[config.mk]
export PLATFORM = ihp-sg13g2
export DESIGN_NAME = ef_sram_1024x32_arbiter
export DESIGN_NICKNAME = d
export VERILOG_FILES = /design/src/rtl/ef_sram_ctrl_pkg.sv /design/src/rtl/ef_sram_rr_arb2.sv /design/src/rtl/ef_sram_1024x32_arbiter.sv
export SDC_FILE = /design/constraint.sdc
export NUM_CORES = 1
export LEC_CHECK = 0
export ABC_AREA = 1
export BUFFER_PORTS_ARGS = -buffer_cell sg13g2_buf_2
export CAP_MARGIN = 5
export CORE_MARGIN = 22
export CORE_UTILIZATION = 30
export CTS_CLUSTER_DIAMETER = 200
export DETAILED_ROUTE_END_ITERATION = 10
export HOLD_SLACK_MARGIN = 0.12
export PLACE_DENSITY = 0.58
export SLEW_MARGIN = 0
export SYNTH_ARGS = -nofsm -noshare
export SYNTH_HDL_FRONTEND = slang
export SYNTH_SLANG_ARGS = --single-unit
[constraint.sdc]
create_clock -name clk -period 0.9 [get_ports clk]
set_input_delay 0.09 -clock clk [delete_from_list [all_inputs] [get_ports clk]]
set_output_delay 0.09 -clock clk [all_outputs]
set_load 0.005 [all_outputs]
[src/rtl/ef_sram_ctrl_pkg.sv]
// Shared definitions for the EF_SRAM_1024x32 two-port arbiter.
//  - state_e : controller FSM states (optional SCRUB sweep, then RUN)
//  - RD / WR : macro R_WB pin encodings
//  - TEST_PIN_TIE : functional value for every macro test/scan pin
package ef_sram_ctrl_pkg;

    typedef enum logic {
        ST_SCRUB = 1'b0,
        ST_RUN   = 1'b1
    } state_e;

    localparam logic RD = 1'b1;
    localparam logic WR = 1'b0;

    localparam logic TEST_PIN_TIE = 1'b0;

endpackage

[src/rtl/ef_sram_rr_arb2.sv]
// Two-input round-robin arbiter.
//  clk, rst_n : clock, asynchronous active-low reset
//  req[1:0]   : request vector (bit 0 = port A, bit 1 = port B)
//  advance    : update the last-grant pointer with the current grant
//  gnt[1:0]   : one-hot combinational grant (all zero when nothing requested)
// On a tie the port that was not granted last wins; after reset A wins.
module ef_sram_rr_arb2
    import ef_sram_ctrl_pkg::*;
(
    input  logic       clk,
    input  logic       rst_n,
    input  logic [1:0] req,
    input  logic       advance,
    output logic [1:0] gnt
);

    // 1 = port B received the most recent grant
    logic last_b;

    always_comb begin
        gnt = 2'b00;
        if (req[0] && (!req[1] || last_b)) begin
            gnt = 2'b01;
        end else if (req[1]) begin
            gnt = 2'b10;
        end
    end

    always_ff @(posedge clk or negedge rst_n) begin
        if (!rst_n) begin
            last_b <= 1'b1;
        end else if (advance && (gnt != 2'b00)) begin
            last_b <= gnt[1];
        end
    end

endmodule

[src/rtl/ef_sram_1024x32_arbiter.sv]
// Shares one EF_SRAM_1024x32 macro between request ports A and B.
//  clk, rst_n            : clock (also forwarded to mem_CLKin), async active-low reset
//  x_req_valid/ready     : request handshake, ready is the combinational grant
//  x_req_we/addr/wdata/wmask : request fields (wmask bit 1 = bit written)
//  x_rsp_valid/rdata     : one-cycle read response pulse, rdata held until next response
//  init_done             : requests may be accepted
//  mem_*                 : macro pins; test/scan pins tied to their functional value
// Build option: define EF_SRAM_ARB_SCRUB_EN to zero the whole array after every reset
// before requests are accepted.
module ef_sram_1024x32_arbiter
    import ef_sram_ctrl_pkg::*;
#(
    parameter int NB = 32,
    parameter int NA = 10,
    parameter int NW = 1024
) (
    input  logic          clk,
    input  logic          rst_n,
    input  logic          a_req_valid,
    output logic          a_req_ready,
    input  logic          a_req_we,
    input  logic [NA-1:0] a_req_addr,
    input  logic [NB-1:0] a_req_wdata,
    input  logic [NB-1:0] a_req_wmask,
    output logic          a_rsp_valid,
    output logic [NB-1:0] a_rsp_rdata,
    input  logic          b_req_valid,
    output logic          b_req_ready,
    input  logic          b_req_we,
    input  logic [NA-1:0] b_req_addr,
    input  logic [NB-1:0] b_req_wdata,
    input  logic [NB-1:0] b_req_wmask,
    output logic          b_rsp_valid,
    output logic [NB-1:0] b_rsp_rdata,
    output logic          init_done,
    output logic          mem_CLKin,
    output logic          mem_EN,
    output logic          mem_R_WB,
    output logic [NA-1:0] mem_AD,
    output logic [NB-1:0] mem_DI,
    output logic [NB-1:0] mem_BEN,
    input  logic [NB-1:0] mem_DO,
    output logic          mem_TM,
    output logic          mem_SM,
    output logic          mem_WLBI,
    output logic          mem_WLOFF,
    output logic          mem_ScanInCC,
    output logic          mem_ScanInDL,
    output logic          mem_ScanInDR
);

    state_e        state;
    logic [NA-1:0] scrub_cnt;
    logic          scrub_go;   // keeps the macro idle while still in reset / first cycle
    logic          scrub_wr;
    logic [1:0]    req;
    logic [1:0]    gnt;
    logic [NA-1:0] ad_q;
    logic [NB-1:0] di_q;
    logic [NB-1:0] ben_q;
    logic [1:0]    rd_s1;      // one-hot port id of the read the macro sampled last edge

    assign mem_CLKin    = clk;
    assign mem_TM       = TEST_PIN_TIE;
    assign mem_SM       = TEST_PIN_TIE;
    assign mem_WLBI     = TEST_PIN_TIE;
    assign mem_WLOFF    = TEST_PIN_TIE;
    assign mem_ScanInCC = TEST_PIN_TIE;
    assign mem_ScanInDL = TEST_PIN_TIE;
    assign mem_ScanInDR = TEST_PIN_TIE;

`ifdef EF_SRAM_ARB_SCRUB_EN
    assign scrub_wr = (state == ST_SCRUB) && scrub_go;
`else
    assign scrub_wr = 1'b0;
`endif

    assign req         = init_done ? {b_req_valid, a_req_valid} : 2'b00;
    assign a_req_ready = gnt[0];
    assign b_req_ready = gnt[1];

    ef_sram_rr_arb2 u_arb (
        .clk     (clk),
        .rst_n   (rst_n),
        .req     (req),
        .advance (init_done),
        .gnt     (gnt)
    );

    // Address/data/mask hold their last driven value on idle cycles to limit toggling.
    always_comb begin
        mem_EN   = 1'b0;
        mem_R_WB = RD;
        mem_AD   = ad_q;
        mem_DI   = di_q;
        mem_BEN  = ben_q;
        if (scrub_wr) begin
            mem_EN   = 1'b1;
            mem_R_WB = WR;
            mem_AD   = scrub_cnt;
            mem_DI   = '0;
            mem_BEN  = '1;
        end else if (gnt[0]) begin
            mem_EN   = 1'b1;
            mem_R_WB = a_req_we ? WR : RD;
            mem_AD   = a_req_addr;
            mem_DI   = a_req_wdata;
            mem_BEN  = a_req_wmask;
        end else if (gnt[1]) begin
            mem_EN   = 1'b1;
            mem_R_WB = b_req_we ? WR : RD;
            mem_AD   = b_req_addr;
            mem_DI   = b_req_wdata;
            mem_BEN  = b_req_wmask;
        end
    end

    always_ff @(posedge clk or negedge rst_n) begin
        if (!rst_n) begin
            ad_q  <= '0;
            di_q  <= '0;
            ben_q <= '0;
        end else if (mem_EN) begin
            ad_q  <= mem_AD;
            di_q  <= mem_DI;
            ben_q <= mem_BEN;
        end
    end

    always_ff @(posedge clk or negedge rst_n) begin
        if (!rst_n) begin
`ifdef EF_SRAM_ARB_SCRUB_EN
            state <= ST_SCRUB;
`else
            state <= ST_RUN;
`endif
            scrub_cnt <= '0;
            scrub_go  <= 1'b0;
            init_done <= 1'b0;
        end else begin
            unique case (state)
                ST_SCRUB: begin
                    scrub_go <= 1'b1;
                    if (scrub_go) begin
                        if (scrub_cnt == NA'(NW - 1)) begin
                            scrub_cnt <= '0;
                            state     <= ST_RUN;
                            init_done <= 1'b1;
                        end else begin
                            scrub_cnt <= scrub_cnt + NA'(1);
                        end
                    end
                end
                ST_RUN: begin
                    init_done <= 1'b1;
                end
            endcase
        end
    end

    // Response pipe: macro samples at edge N, DO is captured at edge N+1.
    always_ff @(posedge clk or negedge rst_n) begin
        if (!rst_n) begin
            rd_s1       <= 2'b00;
            a_rsp_valid <= 1'b0;
            b_rsp_valid <= 1'b0;
            a_rsp_rdata <= '0;
            b_rsp_rdata <= '0;
        end else begin
            rd_s1       <= {gnt[1] & ~b_req_we, gnt[0] & ~a_req_we};
            a_rsp_valid <= rd_s1[0];
            b_rsp_valid <= rd_s1[1];
            if (rd_s1[0]) begin
                a_rsp_rdata <= mem_DO;
            end
            if (rd_s1[1]) begin
                b_rsp_rdata <= mem_DO;
            end
        end
    end

endmodule

==> results.md, run 1 <==
* Final Skew at 0.515 ns
* Post-synthesis sequential area ratio at 0.613
* Post-Route WL at 43100 um
* Final hold viol count at 14
* Nets at 1569
* Final period util at 1.51
* Root Driver: buf_8
* Most used DFF post-synth: dfrbpq_1
* CTS tree: built
* ANT cells at 0
* Starting Density at 0.306
* Share of cells above drive strength 1 at 0.392
* Final Max Slew Viols at 0
* Die Height at 248 um
* Avg WL per Cell at 31.1 um
* PwrDens at 1050 nW/um^2
* Avg Inst Size Synth at 20.1 um^2
* Post-route total power at 0.0246 W
* First-pass GRT wire length at 56700 um
* TritonRoute pass-1 iters at 5
* Synth top area share at 0.613
* P_sw at 0.00469 W
* Relative slew margins at 0.900
* Die area at 61400 um^2
* Hold Crit Class: input pin to flip-flop
* H-tree depth at 5
* Switching part of the total power at 0.191
* Failing checks: hold timing, setup timing
* Most frequent cells in the layout: 362 x buf_2, 195 x dlygate4sd3_1, 147 x o21ai_1, 137 x dfrbpq_1, 104 x buf_1
* Initial DRC count at 482
* Most common cell after layout, fill and taps aside: buf_2
* Clock-pin slew on the worst setup and hold paths at 0.03 ns
* Area contributors post-synth: dfrbpq_1 61%, o21ai_1 11%, mux2_1 9.3%
* Flop pwr share at 0.443
* CP endpoint: mem_AD[2]
* Setup crit start: u_arb.last_b$_DFFE_PN1P_
* Yosys cell types at 24
* Initial antenna violation count at 0
* Pins over their fanout limit at 0
* Die X at 248 um
* Slew @ Worst Pin at 0.251 ns
* CP required at 0.81 ns
* Internal power at 0.0199 W
* Yosys warns at 1
* Reg2reg setup slack at -0.40 ns
* Max-Cap Viols at 0
* Floorplan row count at 53
* Leak Pwr at 1380 nW
* WHS at -0.363 ns
* Routed vias at 7765
* Vias in the first global route at 7463
* CP endpoint kind: output pin
* Final Setup Violations at 207
* IO Pins at 339
* Worst VDD drop at 24700 uV
* Critical setup path kind: flip-flop to output pin
* CP Launch Type: flip-flop
* Period minus WS final at 1.36 ns
* Mapped Area at 12500 um^2
* Arr. time, crit path at 1.27 ns
* Clk pwr share at 0.388
* R2R Path End: ad_q[2]$_DFFE_PN0P_
* Post-synth top area cell: dfrbpq_1
* Final ANT Viol Nets at 0
* Worst setup margin at -0.461 ns
* Reg2Reg Depth at 14
* DRC Markers at 0
* Fmax achieved at 0.735 GHz
* Overall Global Routing Usage at 0.0826
* CP most frequent cell: buf_16
* Synth Instances at 620
* Via-to-Cell Ratio at 5.60
* Port buffer count at 331
* Tap Cells at 0
* Area growth syn-to-layout at 87.3%
* Latest clock arrival within the worst-skew pair at 0.71 ns
* Combinational power share at 0.169
* Placed cell count at 1065
* Worst R2R Start: u_arb.last_b$_DFFE_PN1P_
* RSZ-0062 raised after global routing: yes
* CTS Buf Count at 49
* Grt ovf at 0
* Core ar. at 40800 um^2
* Max clock buf depth at 3
* #FFs+latches synth at 156
* Worst path slowest cell: dfrbpq_2
* Pin count of the biggest net entering global routing at 17
* Outcome: finished, violations left
* CP Cell Sequence: a21oi_2 -> nor2_2 -> buf_2 -> nor2_2 -> inv_4 -> buf_16 -> buf_16 -> buf_16 -> o21ai_1 -> buf_2
* Layout Cells excl Fill at 1386
* Max incr delay on CP at 0.18 ns
* HPWL after DPL at 28100 um
* Routability Congestion at 0.636
* CP Max Fanout at 8
[metal layers]
| layer | track usage | vias to the layer above | routed length [um] |
|---|---|---|---|
| Metal1 | - | 3813 | - |
| Metal2 | 0.201 | 3637 | 22400 |
| Metal3 | 0.134 | 313 | 18500 |
| Metal4 | 0.00293 | 2 | 2200 |
| Metal5 | 0 | - | 5 |
[how the worst min path moves through the flow]
| stage | cells after the start | end | startpoint |
|---|---|---|---|
| final | 3 | di_q[22]$_DFFE_PN0P_ | a_req_wdata[22] |
| after global routing | 3 | di_q[22]$_DFFE_PN0P_ | a_req_wdata[22] |
| after CTS | 3 | rd_s1[0]$_DFF_PN0_ | a_req_we |
| after detailed placement | 1 | mem_CLKin | clk |
| after global placement | 1 | mem_CLKin | clk |
| after floorplan | 1 | mem_CLKin | clk |
[cell type report]
class	count	area, um^2
fillers	1958	17400
inverters	85	477
flip-flops and latches	156	7680
clock buffers	69	1980
clock inverters	3	16.3
tie cells	7	50.8
multi-input cells	330	3780
repair buffers	736	9360
[cells by family after synthesis]
logic type,count (synthesis),synth area share
xor gates and xnor gates,8,0.00932
AOI/OAI and AO/OA,224,0.174
and+or+nand+nor,34,0.0240
buffers and inverters,133,0.0855
DFF,156,0.613
muxes,64,0.0932
other,1,0.000582
[power groups by stage]
stage                     registers (W)  clock network, W  logic, W
after global placement           0.0109         0.0000296   0.00296
final                            0.0109           0.00952   0.00416
after global routing             0.0110           0.00998   0.00447
after detailed placement         0.0109         0.0000296   0.00295
after floorplan                  0.0108         0.0000209   0.00119
after CTS                        0.0108           0.00792   0.00360
[state kept, by name (all words and copies together) (netlist names)]
name,cells
init_done,1
di_q,32
scrub_cnt,10
scrub_go,1
b_rsp_valid,1
a_rsp_valid,1
a_rsp_rdata,32
u_arb.last_b,1
state,1
b_rsp_rdata,32
rd_s1,2
ad_q,10
ben_q,32
[Yosys cell counts, types with 2 or more instances]
cell / n
dfrbpq_1: 156
o21ai_1: 147
inv_1: 82
a22oi_1: 73
mux2_1: 64
buf_1: 22
buf_8: 12
nand2_1: 12
buf_2: 9
xnor2_1: 8
nand3_1: 6
nor2_1: 6
buf_4: 5
inv_2: 3
a21oi_1: 2
nand4_1: 2
nor2_2: 2
nor3_1: 2
nor3_2: 2
[stage by stage]
stage                     setup slack, ns  instance area [um^2]  setup TNS [ns]  utilization
after floorplan                   -0.0115                 12500         -0.0223            -
after global placement             -0.208                 16600          -20.05        0.408
after detailed placement           -0.316                 16600          -23.55        0.408
after CTS                          -0.462                 21300          -38.62        0.523
after global routing               -0.543                 23300          -71.87        0.573
final                              -0.461                 23300          -57.73        0.573
[critical path, delay by kind of cell (launching register included)]
| family | cells | cell delay, ns |
|---|---|---|
| AO/OA/AOI/OAI | 2 | 0.20 |
| buffers and inverters | 6 | 0.52 |
| flip-flops | 1 | 0.18 |
| AND/OR/NAND/NOR | 2 | 0.16 |
[timing repair]
| action | in CTS | in global routing |
|---|---|---|
| resized for setup | 60 | 115 |
| setup endpoints to repair | 157 | 158 |
| hold buffers | 144 | 51 |
| setup buffers | 42 | 52 |
| pin swaps | 25 | 28 |
| hold endpoints to repair | 143 | 134 |
(Power assumes the default switching activity.)
==> inputs of run 2 (changes only) <==
--- a/config.mk
+++ b/config.mk
@@ -12,6 +12,7 @@
 export CORE_UTILIZATION = 30
 export CTS_CLUSTER_DIAMETER = 200
 export DETAILED_ROUTE_END_ITERATION = 10
+export GPL_TIMING_DRIVEN = 0
 export HOLD_SLACK_MARGIN = 0.12
 export PLACE_DENSITY = 0.58
 export SLEW_MARGIN = 0
==> results.md, run 2 (synthesis results as in run 1) <==
* Placed Area at 16000 um^2 (-3.8%)
* Final ANT Viol Nets at 0 (unchanged)
* HPWL after DPL at 30900 um (+9.7%)
* Port buffer count at 331 (unchanged)
* CP Max Fanout at 8 (unchanged)
* Overall Global Routing Usage at 0.0919 (+0.00934)
* Final hold viol count at 25 (+11)
* Share of cells above drive strength 1 at 0.394 (+0.00154)
* Leak Pwr at 1410 nW (+2.3%)
* Relative slew margins at 0.900 (about the same)
* Launch point of the worst hold path: a_req_we
* Placed cell count at 1024 (-3.8%)
* Worst VDD drop at 17200 uV (-30%)
* Die X at 248 um (unchanged)
* Most frequent cells in the layout: 351 x buf_2, 154 x dfrbpq_1, 147 x o21ai_1, 129 x dlygate4sd3_1, 101 x buf_1
* TritonRoute pass-1 iters at 4 (-1)
* First-pass GRT wire length at 61800 um (+9.0%)
* Failing checks: hold timing, fanout limit, setup timing
* Critical setup path kind: flip-flop to output pin
* Layout Cells excl Fill at 1307 (-5.7%)
* Arr. time, crit path at 1.58 ns (+0.31 ns)
* Core ar. at 40800 um^2 (unchanged)
* R2R Path End: rd_s1[1]$_DFF_PN0_
* Hold path cells at 2 (-1)
* Final Skew at 0.0100 ns (-0.505 ns)
* Fillers at 2054 (+4.9%)
* Period minus WS final at 1.67 ns (+0.307 ns)
* RSZ-0062 raised after global routing: yes
* Floorplan row count at 53 (unchanged)
* Reg2Reg Depth at 18 (+4)
* CP endpoint kind: output pin
* Slew @ Worst Pin at 0.251 ns (-0.000551 ns)
* Post-Route WL at 43500 um (+1.0%)
* DP Worst Slack at -0.933 ns (-0.617 ns)
* Post-Layout Inst Area at 22500 um^2 (-3.6%)
* PwrDens at 1030 nW/um^2 (-2.5%)
* CP required at 0.81 ns (about the same)
* Setup crit start: u_arb.last_b$_DFFE_PN1P_
* Routed vias at 7384 (-4.9%)
* Post-CTS Hold Buffers at 129 (-10%)
* Clock-pin slew on the worst setup and hold paths at 0.03 ns (about the same)
* Most common cell after layout, fill and taps aside: buf_2
* Avg WL per Cell at 33.3 um (+7.1%)
* Hold endpoint: rd_s1[0]$_DFF_PN0_
* Initial antenna violation count at 0 (unchanged)
* Grt ovf at 0 (unchanged)
* ANT cells at 0 (unchanged)
* Starting Density at 0.306 (unchanged)
* Via-to-Cell Ratio at 5.65 (+0.84%)
* Routability Congestion at 0.624 (-1.8%)
* Worst setup margin at -0.768 ns (-0.307 ns)
* Die Height at 248 um (unchanged)
* IO Pins at 339 (unchanged)
* Vias in the first global route at 7696 (+3.1%)
* Outcome: finished, violations left
* Final Setup Violations at 160 (-23%)
* Pin count of the biggest net entering global routing at 17 (unchanged)
* Reg2reg setup slack at -0.74 ns (-0.34 ns)
* CTS tree: built
* Nets at 1490 (-5.0%)
* Final Max Slew Viols at 0 (unchanged)
* Hold Crit Class: input pin to flip-flop
* Latest clock arrival within the worst-skew pair at 0.43 ns (-0.28 ns)
* Final Core Density at 0.552 (-0.0205)
* Initial DRC count at 488 (+1.2%)
* DRC Markers at 0 (unchanged)
* CP Launch Type: flip-flop
* Area growth syn-to-layout at 80.6%
* Die area at 61400 um^2 (unchanged)
* Tap Cells at 0 (unchanged)
* Max-Cap Viols at 0 (unchanged)
* Final period util at 1.85 (+0.341)
* Worst R2R Start: u_arb.last_b$_DFFE_PN1P_
* WHS at -0.185 ns (+0.178 ns)
* Fmax achieved at 0.599 GHz (-18%)
* Pins over their fanout limit at 1 (+1)
==> run 2: metal layers <==
layer	part of all wire	track usage	wire length, um
Metal5	0	0	0
Metal4	0.040	0.00328	1730
Metal3	0.45	0.147	19400
Metal2	0.51	0.226	22300
==> run 2: worst max path at each step <==
stage,end,slack [ns],depth (start not counted)
global placement,b_rsp_rdata[17]$_DFFE_PN0P_,-1.45,1
detailed placement,mem_AD[9],-0.93,10
global route,mem_AD[1],-0.88,12
CTS,mem_BEN[19],-0.73,11
floorplan,scrub_cnt[9]$_DFFE_PN0P_,-0.01,7
finish,mem_BEN[12],-0.77,11
==> run 2: final cells by class <==
type | instances | area (um^2) | share of cell area
Multi-Input combinational cell | 330 | 3780 | 0.168
Clock inverter | 4 | 21.8 | 0.000967
Inverter | 85 | 479 | 0.0213
Buffer | 45 | 1060 | 0.0472
Timing Repair Buffer | 626 | 7880 | 0.350
Sequential cell | 156 | 7650 | 0.340
Clock buffer | 54 | 1590 | 0.0707
Tie cell | 7 | 50.8 | 0.00226
==> run 2: repair_timing <==
action                                  in CTS  in global routing
hold endpoints to repair                   137                 32
gates resized for setup                    167                 81
pin swaps                                   40                 47
setup buffers                               99                 45
endpoints found under the setup margin     219                197
==> run 2: through the flow <==
stage | setup TNS (ns) | total power, W
after floorplan | -0.0223 | 0.0121
after global placement | -264.20 | 0.0137
after detailed placement | -139.23 | 0.0138
after CTS | -76.59 | 0.0229
after global routing | -96.37 | 0.0239
final | -82.01 | 0.0231
==> run 2: power by group <==
part / internal (W) / total, W / switching (W)
combinational: 0.00249 / 0.00422 / 0.00173
sequential: 0.0106 / 0.0108 / 0.000261
clock: 0.00557 / 0.00805 / 0.00248
total: 0.0186 / 0.0231 / 0.00447
==> run 2: worst max-delay path, cell delays in order, from the launching register on <==
cell and delay, ns:
dfrbpq_1 0.19, a21oi_2 0.06, buf_2 0.10, nor2_2 0.12
buf_8 0.11, buf_16 0.08, buf_8 0.07, buf_16 0.07
buf_16 0.07, a22oi_1 0.09, o21ai_1 0.08, buf_2 0.12
